Note: the PDK is modified. The flow below ran on IHP SG13G2 with a modified .lib file, in which the cells' delays, pin capacitances and power were randomly rescaled. The results are therefore not those of the original IHP SG13G2. The other PDK files (.lef, .gds, wire RC) are unchanged.

File: src/rtl/ss_pmod_gpio.sv
// PMOD GPIO subsystem slot: APB register file, output drive/direction, synchronised
// input readback and sticky rising/falling edge capture feeding a level interrupt.
module ss_pmod_gpio #(
  parameter int          NUM_PINS    = 16,
  parameter int          SYNC_STAGES = 2,
  parameter logic [31:0] ID_VALUE    = 32'h5047_0001
) (
  input  logic                clk_in,
  input  logic                reset_int,
  input  logic                high_speed_clk,
  input  logic [31:0]         PADDR,
  input  logic                PENABLE,
  input  logic                PSEL,
  input  logic [31:0]         PWDATA,
  input  logic                PWRITE,
  output logic [31:0]         PRDATA,
  output logic                PREADY,
  output logic                PSLVERR,
  output logic                irq_3,
  input  logic                irq_en_3,
  input  logic [7:0]          ss_ctrl_3,
  input  logic [NUM_PINS-1:0] pmod_gpi,
  output logic [NUM_PINS-1:0] pmod_gpo,
  output logic [NUM_PINS-1:0] pmod_gpio_oe
);

  localparam logic [2:0] A_OUT     = 3'd0;
  localparam logic [2:0] A_OE      = 3'd1;
  localparam logic [2:0] A_IN      = 3'd2;
  localparam logic [2:0] A_RISE_EN = 3'd3;
  localparam logic [2:0] A_FALL_EN = 3'd4;
  localparam logic [2:0] A_STATUS  = 3'd5;
  localparam logic [2:0] A_ID      = 3'd6;
  localparam logic [2:0] A_BAD     = 3'd7;

  // APB handshake: a transfer is the single access-phase cycle (PSEL & PENABLE);
  // the slave never stalls, so PREADY simply mirrors that cycle.
  logic       acc;
  logic       wr;
  logic       en;
  logic [2:0] addr;

  assign acc  = PSEL & PENABLE;
  assign wr   = acc & PWRITE;
  assign en   = ss_ctrl_3[0];
  assign addr = PADDR[4:2];

  logic [SYNC_STAGES-1:0][NUM_PINS-1:0] sync_q;
  logic [NUM_PINS-1:0] in_q;
  logic [NUM_PINS-1:0] prev_q;
  logic [NUM_PINS-1:0] out_q, out_d;
  logic [NUM_PINS-1:0] oe_q, oe_d;
  logic [NUM_PINS-1:0] rise_en_q, rise_en_d;
  logic [NUM_PINS-1:0] fall_en_q, fall_en_d;
  logic [NUM_PINS-1:0] status_q, status_d;
  logic [NUM_PINS-1:0] rise, fall, set_mask;

  assign in_q     = sync_q[SYNC_STAGES-1];
  assign rise     = in_q & ~prev_q;
  assign fall     = ~in_q & prev_q;
  assign set_mask = (rise & rise_en_q) | (fall & fall_en_q);

  always_comb begin
    out_d     = out_q;
    oe_d      = oe_q;
    rise_en_d = rise_en_q;
    fall_en_d = fall_en_q;
    status_d  = status_q;
    if (wr) begin
      case (addr)
        A_OUT:     out_d     = PWDATA[NUM_PINS-1:0];
        A_OE:      oe_d      = PWDATA[NUM_PINS-1:0];
        A_RISE_EN: rise_en_d = PWDATA[NUM_PINS-1:0];
        A_FALL_EN: fall_en_d = PWDATA[NUM_PINS-1:0];
        A_STATUS:  status_d  = status_q & ~PWDATA[NUM_PINS-1:0];
        default:   ;
      endcase
    end
    // A capture on the same edge as a W1C must not be lost.
    if (en) status_d = status_d | set_mask;
  end

  always_ff @(posedge clk_in) begin
    if (reset_int) begin
      sync_q    <= '0;
      prev_q    <= '0;
      out_q     <= '0;
      oe_q      <= '0;
      rise_en_q <= '0;
      fall_en_q <= '0;
      status_q  <= '0;
    end else begin
      sync_q    <= {sync_q[SYNC_STAGES-2:0], pmod_gpi};
      prev_q    <= in_q;
      out_q     <= out_d;
      oe_q      <= oe_d;
      rise_en_q <= rise_en_d;
      fall_en_q <= fall_en_d;
      status_q  <= status_d;
    end
  end

  logic [31:0] rd_val;

  always_comb begin
    rd_val = '0;
    case (addr)
      A_OUT:     rd_val[NUM_PINS-1:0] = out_q;
      A_OE:      rd_val[NUM_PINS-1:0] = oe_q;
      A_IN:      rd_val[NUM_PINS-1:0] = in_q;
      A_RISE_EN: rd_val[NUM_PINS-1:0] = rise_en_q;
      A_FALL_EN: rd_val[NUM_PINS-1:0] = fall_en_q;
      A_STATUS:  rd_val[NUM_PINS-1:0] = status_q;
      A_ID:      rd_val               = ID_VALUE;
      default:   rd_val               = '0;
    endcase
  end

  assign PRDATA       = (acc & ~PWRITE) ? rd_val : 32'h0;
  assign PREADY       = acc;
  assign PSLVERR      = acc & (addr == A_BAD);
  assign irq_3        = irq_en_3 & en & (|status_q);
  assign pmod_gpo     = en ? out_q : '0;
  assign pmod_gpio_oe = en ? oe_q  : '0;

  logic unused_bits;
  assign unused_bits = ^{high_speed_clk, PADDR[31:5], PADDR[1:0], PWDATA, ss_ctrl_3[7:1]};

endmodule

File: config.mk
export PLATFORM = ihp-sg13g2
export DESIGN_NAME = ss_pmod_gpio
export DESIGN_NICKNAME = d
export VERILOG_FILES = /design/src/rtl/ss_pmod_gpio.sv
export SDC_FILE = /design/constraint.sdc
export NUM_CORES = 1
export LEC_CHECK = 0
export ABC_AREA = 1
export CAP_MARGIN = 20
export CORE_ASPECT_RATIO = 0.7
export CORE_MARGIN = 24
export CORE_UTILIZATION = 25
export CTS_BUF_LIST = sg13g2_buf_4 sg13g2_buf_8
export CTS_CLUSTER_DIAMETER = 30
export DETAILED_ROUTE_END_ITERATION = 7
export DONT_BUFFER_PORTS = 1
export LIB_FILES = /design/modified/sg13g2_stdcell_typ_1p20V_25C.lib
export PLACE_DENSITY = 0.43
export SYNTH_ARGS = -nofsm -noshare
export SYNTH_HDL_FRONTEND = slang
export SYNTH_SLANG_ARGS = --single-unit
File: constraint.sdc
create_clock -name clk_in -period 0.8 [get_ports clk_in]
set_input_delay 0.04 -clock clk_in [delete_from_list [all_inputs] [get_ports clk_in]]
set_output_delay 0.04 -clock clk_in [all_outputs]
set_load 0.01 [all_outputs]
File: ihp-sg13g2_excerpts/config.mk
# Excerpt of ihp-sg13g2/config.mk
# A value set with ?= is a default, which the design's own settings replace.
export DONT_USE_CELLS += \
sg13g2_lgcp_1 \
sg13g2_sighold \
sg13g2_slgcp_1 \
sg13g2_dfrbp_2
export MIN_ROUTING_LAYER    ?= Metal2
export MAX_ROUTING_LAYER    ?= Metal5
File: ihp-sg13g2_excerpts/tech.lef
# Excerpt of ihp-sg13g2/lef/sg13g2_tech.lef
LAYER Metal1
  TYPE ROUTING ;
  DIRECTION HORIZONTAL ;
  PITCH 0.42 ;
  WIDTH 0.16 ;
END Metal1
LAYER Metal2
  TYPE ROUTING ;
  DIRECTION VERTICAL ;
  PITCH 0.48 ;
  WIDTH 0.20 ;
END Metal2
LAYER Metal3
  TYPE ROUTING ;
  DIRECTION HORIZONTAL ;
  PITCH 0.42 ;
  WIDTH 0.20 ;
END Metal3
LAYER Metal4
  TYPE ROUTING ;
  DIRECTION VERTICAL ;
  PITCH 0.48 ;
  WIDTH 0.20 ;
END Metal4
LAYER Metal5
  TYPE ROUTING ;
  DIRECTION HORIZONTAL ;
  PITCH 0.42 ;
  WIDTH 0.20 ;
END Metal5
# Excerpt of ihp-sg13g2/lef/sg13g2_stdcell.lef
SITE CoreSite
  CLASS CORE ;
  SIZE 0.48 BY 3.78 ;
END CoreSite
File: ihp-sg13g2_excerpts/setRC.tcl
# Excerpt of ihp-sg13g2/setRC.tcl
# Resistance in kohm and capacitance in pF, per um of wire. Final timing uses extracted values instead.
set_layer_rc -layer Metal2 -resistance 2.53519E-03 -capacitance 1.69121E-04
set_layer_rc -layer Metal3 -resistance 1.54329E-03 -capacitance 1.82832E-04
set_layer_rc -layer Metal4 -resistance 6.31424E-04 -capacitance 1.66454E-04
set_layer_rc -layer Metal5 -resistance 6.84051E-04 -capacitance 8.57431E-05
set_wire_rc -signal -resistance 2.07259E-03 -capacitance 1.73072E-04
set_wire_rc -clock -resistance 2.48603E-03 -capacitance 1.44812E-04
File: ihp-sg13g2_excerpts/modified/cells.lib
/* modified .lib: these are not the original PDK's values */
/* Excerpt of the modified library that the flow read. It holds, for a selection of cell families,
   the type with the most instances after synthesis. It also covers part of the worst setup path
   after synthesis. Some of that path's arcs have their delay table, with only the index points near
   the path's slews and loads. Further tables are examples, with their first few index points only.
   Other cells, attributes and tables are omitted. */
/* /design/modified/sg13g2_stdcell_typ_1p20V_25C.lib (modified) */
library (sg13g2_stdcell_typ_1p20V_25C) {
  delay_model : table_lookup;
  capacitive_load_unit (1,pf);
  leakage_power_unit : "1pW";
  time_unit : "1ns";
  voltage_unit : "1V";
  input_threshold_pct_fall : 50;
  input_threshold_pct_rise : 50;
  nom_voltage : 1.2;
  output_threshold_pct_fall : 50;
  output_threshold_pct_rise : 50;
  slew_lower_threshold_pct_fall : 20;
  slew_lower_threshold_pct_rise : 20;
  slew_upper_threshold_pct_fall : 80;
  slew_upper_threshold_pct_rise : 80;
  power_lut_template (POWER_7x7ds1) {
    variable_1 : input_transition_time;
    variable_2 : total_output_net_capacitance;
  }
  lu_table_template (TIMING_DELAY_7x7ds1) {
    variable_1 : input_net_transition;
    variable_2 : total_output_net_capacitance;
  }
  power_lut_template (passive_POWER_7x1ds1) {
    variable_1 : input_transition_time;
  }
  cell (sg13g2_a21o_1) {
    area : 12.7008;
    cell_leakage_power : 216.866;
    pin (X) {
      direction : "output";
      function : "((A1*A2)+B1)";
      max_capacitance : 0.3;
      timing () {
        related_pin : "A1";
        timing_sense : positive_unate;
        timing_type : combinational;
        cell_rise (TIMING_DELAY_7x7ds1) {
          index_1 ("0.0186, 0.0966, 0.174");
          index_2 ("0.001, 0.0234, 0.039");
          values ( \
            "0.0662303, 0.124197, 0.160288", \
            "0.0956473, 0.153716, 0.18979", \
            "0.116495, 0.175485, 0.211586" \
          );
        }
      }
    }
    pin (A1) {
      direction : "input";
      capacitance : 0.00366873;
      rise_capacitance : 0.00365847;
      fall_capacitance : 0.00367901;
    }
    pin (A2) {
      direction : "input";
      capacitance : 0.00378991;
      rise_capacitance : 0.00384938;
      fall_capacitance : 0.00373043;
    }
    pin (B1) {
      direction : "input";
      capacitance : 0.0035527;
      rise_capacitance : 0.00363955;
      fall_capacitance : 0.00346587;
    }
  }
  cell (sg13g2_buf_1) {
    area : 7.2576;
    cell_leakage_power : 120.246;
    pin (X) {
      direction : "output";
      function : "A";
      max_capacitance : 0.3;
    }
    pin (A) {
      direction : "input";
      capacitance : 0.00323665;
      rise_capacitance : 0.0032786;
      fall_capacitance : 0.00319469;
    }
  }
  cell (sg13g2_buf_8) {
    area : 23.5872;
    pin (X) {
      direction : "output";
      function : "A";
      max_capacitance : 2.4;
      timing () {
        related_pin : "A";
        timing_sense : positive_unate;
        timing_type : combinational;
        cell_fall (TIMING_DELAY_7x7ds1) {
          index_1 ("0.0186, 0.0966");
          index_2 ("0.001, 0.1872");
          values ( \
            "0.0561063, 0.11444", \
            "0.0891762, 0.148586" \
          );
        }
      }
    }
    pin (A) {
      direction : "input";
      capacitance : 0.0122491;
      rise_capacitance : 0.0124537;
      fall_capacitance : 0.0120445;
    }
  }
  cell (sg13g2_dfrbpq_1) {
    area : 48.9888;
    cell_leakage_power : 551.357;
    pin (Q) {
      direction : "output";
      function : "IQ";
      max_capacitance : 0.3;
      timing () {
        related_pin : "CLK";
        timing_sense : non_unate;
        timing_type : rising_edge;
        cell_rise (TIMING_DELAY_7x7ds1) {
          index_1 ("0.0186, 0.0966, 0.174");
          index_2 ("0.001, 0.0234, 0.039");
          values ( \
            "0.151623, 0.214909, 0.256926", \
            "0.188067, 0.251911, 0.29404", \
            "0.212965, 0.276693, 0.318811" \
          );
        }
      }
    }
    pin (CLK) {
      direction : "input";
      capacitance : 0.00354519;
      rise_capacitance : 0.00380077;
      fall_capacitance : 0.00324701;
      internal_power () {
        rise_power (passive_POWER_7x1ds1) {
          index_1 ("0.0186, 0.0966");
          values ( \
            "0.0119305, 0.0115133" \
          );
        }
      }
    }
    pin (D) {
      direction : "input";
      capacitance : 0.00181711;
      rise_capacitance : 0.0018042;
      fall_capacitance : 0.00183004;
    }
    pin (RESET_B) {
      direction : "input";
      capacitance : 0.00651092;
      rise_capacitance : 0.00652364;
      fall_capacitance : 0.00650033;
    }
    ff (IQ,IQN) {
      clear : "RESET_B'";
      clocked_on : "CLK";
      next_state : "D";
    }
  }
  cell (sg13g2_inv_1) {
    area : 5.4432;
    cell_leakage_power : 65.5233;
    pin (Y) {
      direction : "output";
      function : "!(A)";
      max_capacitance : 0.3;
      internal_power () {
        related_pin : "A";
        rise_power (POWER_7x7ds1) {
          index_1 ("0.0186, 0.0966");
          index_2 ("0.001, 0.0234, 0.039");
          values ( \
            "0.00127543, 0.00164013, 0.00163511", \
            "0.00127505, 0.00143711, 0.00150151" \
          );
        }
      }
    }
    pin (A) {
      direction : "input";
      capacitance : 0.00289612;
      rise_capacitance : 0.00294839;
      fall_capacitance : 0.00284387;
    }
  }
  cell (sg13g2_inv_8) {
    area : 18.144;
    pin (Y) {
      direction : "output";
      function : "!(A)";
      max_capacitance : 2.4;
      timing () {
        related_pin : "A";
        timing_sense : negative_unate;
        timing_type : combinational;
        cell_fall (TIMING_DELAY_7x7ds1) {
          index_1 ("0.0966, 0.174, 0.3294, 0.6408");
          index_2 ("0.001, 0.1872");
          values ( \
            "0.030774, 0.116707", \
            "0.0383325, 0.150314", \
            "0.0477393, 0.200586", \
            "0.0603933, 0.274846" \
          );
        }
      }
    }
    pin (A) {
      direction : "input";
      capacitance : 0.0226752;
      rise_capacitance : 0.0230806;
      fall_capacitance : 0.0222698;
    }
  }
  cell (sg13g2_nand2_1) {
    area : 7.2576;
    cell_leakage_power : 73.121;
    pin (Y) {
      direction : "output";
      function : "!(A*B)";
      max_capacitance : 0.3;
      internal_power () {
        related_pin : "B";
        rise_power (POWER_7x7ds1) {
          index_1 ("0.0186, 0.0966");
          index_2 ("0.001, 0.0234, 0.039");
          values ( \
            "0.00170715, 0.00183627, 0.00181467", \
            "0.00157364, 0.00171714, 0.00172169" \
          );
        }
      }
    }
    pin (A) {
      direction : "input";
      capacitance : 0.00427118;
      rise_capacitance : 0.00433291;
      fall_capacitance : 0.00420945;
    }
    pin (B) {
      direction : "input";
      capacitance : 0.00440762;
      rise_capacitance : 0.00458212;
      fall_capacitance : 0.0042331;
    }
  }
  cell (sg13g2_nand2b_2) {
    area : 14.5152;
    pin (Y) {
      direction : "output";
      function : "!(!A_N*B)";
      max_capacitance : 0.6;
      timing () {
        related_pin : "B";
        timing_sense : negative_unate;
        timing_type : combinational;
        cell_rise (TIMING_DELAY_7x7ds1) {
          index_1 ("0.0186, 0.0966");
          index_2 ("0.001, 0.0468");
          values ( \
            "0.0129558, 0.0553661", \
            "0.0247464, 0.0827085" \
          );
        }
      }
    }
    pin (A_N) {
      direction : "input";
      capacitance : 0.00325553;
      rise_capacitance : 0.00330349;
      fall_capacitance : 0.00320757;
    }
    pin (B) {
      direction : "input";
      capacitance : 0.00831118;
      rise_capacitance : 0.0084484;
      fall_capacitance : 0.00817395;
    }
  }
  cell (sg13g2_nor2_1) {
    area : 7.2576;
    cell_leakage_power : 79.6066;
    pin (Y) {
      direction : "output";
      function : "!(A+B)";
      max_capacitance : 0.3;
    }
    pin (A) {
      direction : "input";
      capacitance : 0.00416573;
      rise_capacitance : 0.00412669;
      fall_capacitance : 0.00420478;
    }
    pin (B) {
      direction : "input";
      capacitance : 0.00399911;
      rise_capacitance : 0.00410009;
      fall_capacitance : 0.00389812;
    }
  }
  cell (sg13g2_nor2_2) {
    area : 10.8864;
    pin (Y) {
      direction : "output";
      function : "!(A+B)";
      max_capacitance : 0.3;
      timing () {
        related_pin : "B";
        timing_sense : negative_unate;
        timing_type : combinational;
        cell_rise (TIMING_DELAY_7x7ds1) {
          index_1 ("0.0186, 0.0966");
          index_2 ("0.039, 0.0648, 0.108");
          values ( \
            "0.155123, 0.235144, 0.368705", \
            "0.19252, 0.273101, 0.407041" \
          );
        }
      }
    }
    pin (A) {
      direction : "input";
      capacitance : 0.00795055;
      rise_capacitance : 0.00788791;
      fall_capacitance : 0.00801318;
    }
    pin (B) {
      direction : "input";
      capacitance : 0.00767792;
      rise_capacitance : 0.00787903;
      fall_capacitance : 0.00747679;
    }
  }
  cell (sg13g2_tiehi) {
    area : 7.2576;
    cell_leakage_power : 81.8732;
    pin (L_HI) {
      direction : "output";
      function : "1";
    }
  }
}
The following results are with the modified .lib, not the original.
# Yosys cells after proc, flatten, opt, wreduce, memory -nomap -nowiden
# Index checks and enable logic that the tools add are counted.
[totals]
out_inout_bits = 67
input_bits = 95
elab_cells = 46
ff_bits = 128
[op_classes]
n_bitwise = 17
eq_ne = 7
n_reduce_logical = 6
mux = 8
[op_table]
columns = ["op", "count"]
rows = [
  ["$pmux W16 S7", 1],
  ["$and A16 B16 Y16", 5],
  ["$mux W16", 5],
  ["$not A16 Y16", 3],
  ["$mux W32", 1],
  ["$or A16 B16 Y16", 2],
  ["$reduce_or A16 Y1", 1],
  ["$mux W15", 1],
  ["$eq A3 B3 Y1 const B", 4],
  ["$reduce_and A2 Y1", 4],
  ["$and A1 B1 Y1", 6],
  ["$eq A3 B2 Y1 const B", 2],
  ["$eq A3 B1 Y1 const B", 1],
  ["$logic_not A3 Y1", 1],
  ["$not A1 Y1", 1],
]

# Logic depth before layout (Yosys ltp)
[logic_depth]
depth_word = 6
ltp_mapped = 10
ltp_nobuf = 8

# Worst setup path before layout
# OpenSTA, ideal clock, no wires.
[synth_path]
path_kind = "input-to-reg"
startpoint = "in PADDR[2]"
endpoint = "reg fall_en_q[10]"
setup_slack_ns = 0.012
t_required_ns = 0.688
setup_time_ns = 0.112
path_stages = 9
path_buffers = 2
arrival_time_ns = 0.676
path_cell_list = "buf_8 > inv_8 > nand3_1 > nor2_2 > inv_8 > buf_16 > nand2b_2 > nand3_1 > inv_1"
[synth_between]
elab_chain_len = 2
[synth_rtl]
columns = ["item", "line_no", "text"]
rows = [
  ["start, declared", "11", "input logic [31:0] PADDR,"],
  ["$eq A3 B3 Y1", "70", "case (addr)"],
  ["$reduce_and A2 Y1 (no line)", "--", ""],
  ["end signal, assigned", "98", "fall_en_q <= fall_en_d;"],
  ["end, declared", "54", "logic [NUM_PINS-1:0] fall_en_q, fall_en_d;"],
]
# No other way between the ends.
# A chain may end at the register's enable or synchronous reset.

# Worst setup path in the final report
[layout_path]
startpoint = "reg status_q[9]"
endpoint = "out irq_3"
[layout_between]
elab_chain_len = 2
[layout_rtl]
columns = ["item", "line_no", "text"]
rows = [
  ["start, declared", "55", "logic [NUM_PINS-1:0] status_q, status_d;"],
  ["start signal, assigned", "99", "status_q <= status_d;"],
  ["$reduce_or A16 Y1", "122", "assign irq_3 = irq_en_3 & en & (|status_q);"],
  ["$and A1 B1 Y1", "122", ""],
  ["end, declared", "19", "output logic irq_3,"],
]
# No other way between the ends.

# The excerpt's cells in the synthesized netlist
[synth_cells_by_type]
columns = ["lib_cell", "count", "area_um2"]
rows = [
  ["nand2_1", 293, 2126.5],
  ["inv_1", 228, 1241.0],
  ["dfrbpq_1", 128, 6270.6],
  ["buf_1", 46, 333.8],
  ["nand2b_2", 30, 435.5],
  ["a21o_1", 16, 203.2],
  ["nor2_1", 11, 79.8],
  ["inv_8", 7, 127.0],
  ["buf_8", 6, 141.5],
  ["nor2_2", 5, 54.4],
  ["tiehi", 1, 7.3],
  ["other types (9)", 280, 2957.5],
  ["total", 1051, 13978.1],
]

# Cell delays on the worst setup path before layout
# OpenSTA, ideal clock, no wires.
[synth_path_start]
path_kind = "input-to-reg"
port_arrival_ns = 0.0400
[synth_path_arcs]
columns = ["lib_cell", "pins", "edge_in_out", "input_slew_ns", "fanout", "output_load_pF", "cell_delay_ns"]
rows = [
  ["buf_8", "A -> X", "fall -> fall", 0.0000, 7, 0.0452, 0.0620],
  ["inv_8", "A -> Y", "fall -> rise", 0.0282, 7, 0.0250, 0.0270],
  ["nand3_1", "A -> Y", "rise -> fall", 0.0219, 1, 0.0075, 0.0541],
  ["nor2_2", "B -> Y", "fall -> rise", 0.0548, 8, 0.0615, 0.2426],
  ["inv_8", "A -> Y", "rise -> fall", 0.2861, 7, 0.0498, 0.0822],
  ["buf_16", "A -> X", "fall -> fall", 0.0633, 10, 0.0817, 0.0880],
  ["nand2b_2", "B -> Y", "fall -> rise", 0.0289, 1, 0.0043, 0.0177],
  ["nand3_1", "A -> Y", "rise -> fall", 0.0182, 1, 0.0028, 0.0352],
  ["inv_1", "A -> Y", "fall -> rise", 0.0362, 1, 0.0018, 0.0271],
]
[synth_capture]
arrival_time_ns = 0.6760
t_required_ns = 0.6880
setup_slack_ns = 0.0121

The following results are with the modified .lib, not the original.
==> results.sh <==
export IMPL_grt_antenna_before_repair=0
export IMPL_grt_pass1_vias=6944
export IMPL_wl_per_cell_um=25.9
export IMPL_status="complete, but fails checks"
export IMPL_p_per_area_nw_per_um2=996
export IMPL_fp_dieW_um=331
export IMPL_design_area_um2=17600
export IMPL_crit_fanout=3
export IMPL_required_ps=760
export IMPL_drv_slew=0
export IMPL_num_vias=6616
export IMPL_cts_root_buffer="buf_8"
export IMPL_tns_ps=-718
export IMPL_dp_cells=1209
export IMPL_numCtsBuffers=49
export IMPL_place_area_um2=15400
export IMPL_setup_ws_ps=-118
export IMPL_netlist_area_um2=14000
export IMPL_final_core_util=0.323
export IMPL_drtPass1Iterations=4
export IMPL_ioPinCount=162
export IMPL_port_buffers=0
export IMPL_setup_viol=16
export IMPL_syn2layout_area_growth_pct=25.6
export IMPL_fin_skew_ps=7.60
export IMPL_ir_drop_uv=14400
export IMPL_drc=0
export IMPL_postSynthAreaPerCell_um2=13.3
export IMPL_violations="max-fanout violations, negative setup slack"
export IMPL_clock_sinks=128
export IMPL_fin_nets=1417
export IMPL_rsz0062_at_grt="yes"
export IMPL_fin_crit_sh=1.15
export IMPL_ys_seq_area_frac=0.449
export IMPL_nWellTaps=0
export IMPL_initial_utilization=0.257
export IMPL_grt_overflow_total=0
export IMPL_maxSlewHeadroom=0.902
export IMPL_max_cap_violations=0
export IMPL_holdWs_ps=69.1
export IMPL_tritoncts="done"
export IMPL_core_area_um2=54400
export IMPL_drive_gt1_frac=0.198
export IMPL_post_dp_hpwl_um=26100
export IMPL_via_per_inst=5.01
export IMPL_crit_path_end_kind="output pin"
export IMPL_ys_ff_latch=128
export IMPL_leakage_nw=3250
export IMPL_synth_common_cells="nand2_1 (293), inv_1 (228), dfrbpq_1 (128), nand4_1 (97), nand3_1 (88)"
export IMPL_synth_cell_types=20
export IMPL_cts_path_max_buffers=3
export IMPL_drt_total_wl_um=34100
export IMPL_num_rows=51
export IMPL_drt_initial_drc_count=206
export IMPL_die_area_um2=81300
export IMPL_gp_congestion=0.488
export IMPL_path_clk_slew_ps=20
export IMPL_drv_fanout=1
export IMPL_ys_top_cells_by_area="dfrbpq_1 (45%), nand2_1 (15%), inv_1 (8.9%)"
export IMPL_die_y_um=246
export IMPL_path_class="register to output pin"
export IMPL_stdcell_count=1320
export IMPL_hold_path_class="input pin to register"
export IMPL_grt_total_usage=0.0560
export IMPL_period_minus_slack_ps=918
export IMPL_crit_arrival_ps=880
export IMPL_tightest_slew_ps=246
export IMPL_yosysWarnings=1
export IMPL_yosysMostFrequentCell="nand2_1"
export IMPL_grt_pass1_wl_um=51600
export IMPL_antennaDiodeCount=0
export IMPL_yosysTopAreaCell="dfrbpq_1"
export IMPL_htreeDepth=5
export IMPL_startpoint_type="register"
export IMPL_yosysTopAreaCellShare=0.449
export IMPL_grt_max_degree=53
export IMPL_dp_slack_ps=-60.6
export IMPL_synth_flop_cell="dfrbpq_1"
export IMPL_p_total_mw=17.5
export IMPL_netlist_instances=1051
export IMPL_antenna_left=0
export IMPL_hold_violations=0
export IMPL_max_freq_ghz=1.09
export IMPL_clk_latency_ps=310
==> layout make-up <==
cell class                      instances  area (µm²)
Clock buffer                           49        1160
Tie cell                              138        1000
Inverter                              235        1450
Sequential cell                       128        6370
Timing Repair Buffer                  162        2110
Multi-Input combinational cell        608        5460
Fill cell                            3763       36900
==> kinds of logic after synthesis <==
logic type      Yosys count  share of synthesized area
compound gates           16                     0.0145
buf+inv                 313                      0.162
flops                   128                      0.449
other cells               2                    0.00104
simple gates            592                      0.374
==> layer usage <==
layer,share of wire,global-route usage,up-vias,wire length [µm]
Metal3,0.45,0.0939,67,15300
Metal4,0.0094,0.0000518,0,320
Metal5,0,0,-,0
Metal2,0.54,0.134,2832,18500
Metal1,-,-,3717,-
==> worst max-delay path, stage by stage, from the launching register on <==
cell	delay (ps)
dfrbpq_2	200
nor2_2	90
nand4_1	120
nand2b_1	90
nand2b_1	40
inv_2	40
==> timing repair <==
item,in CTS,in global routing
gates resized for setup,99,18
pin swaps,34,16
endpoints found under the hold margin,99,0
setup buffers,22,4
hold buffers,34,0
setup endpoints to repair,17,23
==> state kept, by name (all words and copies together) (netlist names) <==
register	cells
prev_q	16
status_q	16
fall_en_q	16
rise_en_q	16
in_q	16
oe_q	16
out_q	16
sync_q	16
==> power by group <==
part	internal [mW]	total, mW	switching (mW)
clock network	4.17	6.88	2.71
logic	0.326	0.930	0.603
registers	9.59	9.67	0.0821
==> layout by cell type, fill, tap and decap left out, types with 34 or more instances in the layout <==
cell,count
nand4_1,97
inv_1,192
dfrbpq_1,71
buf_8,71
nand2b_1,52
dfrbpq_2,57
dlygate4sd3_1,34
tiehi,128
buf_1,61
nand3_1,88
nand2_1,290
==> final timing paths <==
kind / slack, ps / to / start / cells after the start
setup reg to reg: 140 / status_q[5] / in_q[5] / 6
hold / removal: 70 / fall_en_q[7] / PADDR[4] / 6
setup / recovery: -120 / irq_3 / status_q[9] / 5
hold reg to reg: 230 / in_q[14] / sync_q[14] / 2
Power figures use the tool's default switching activity.
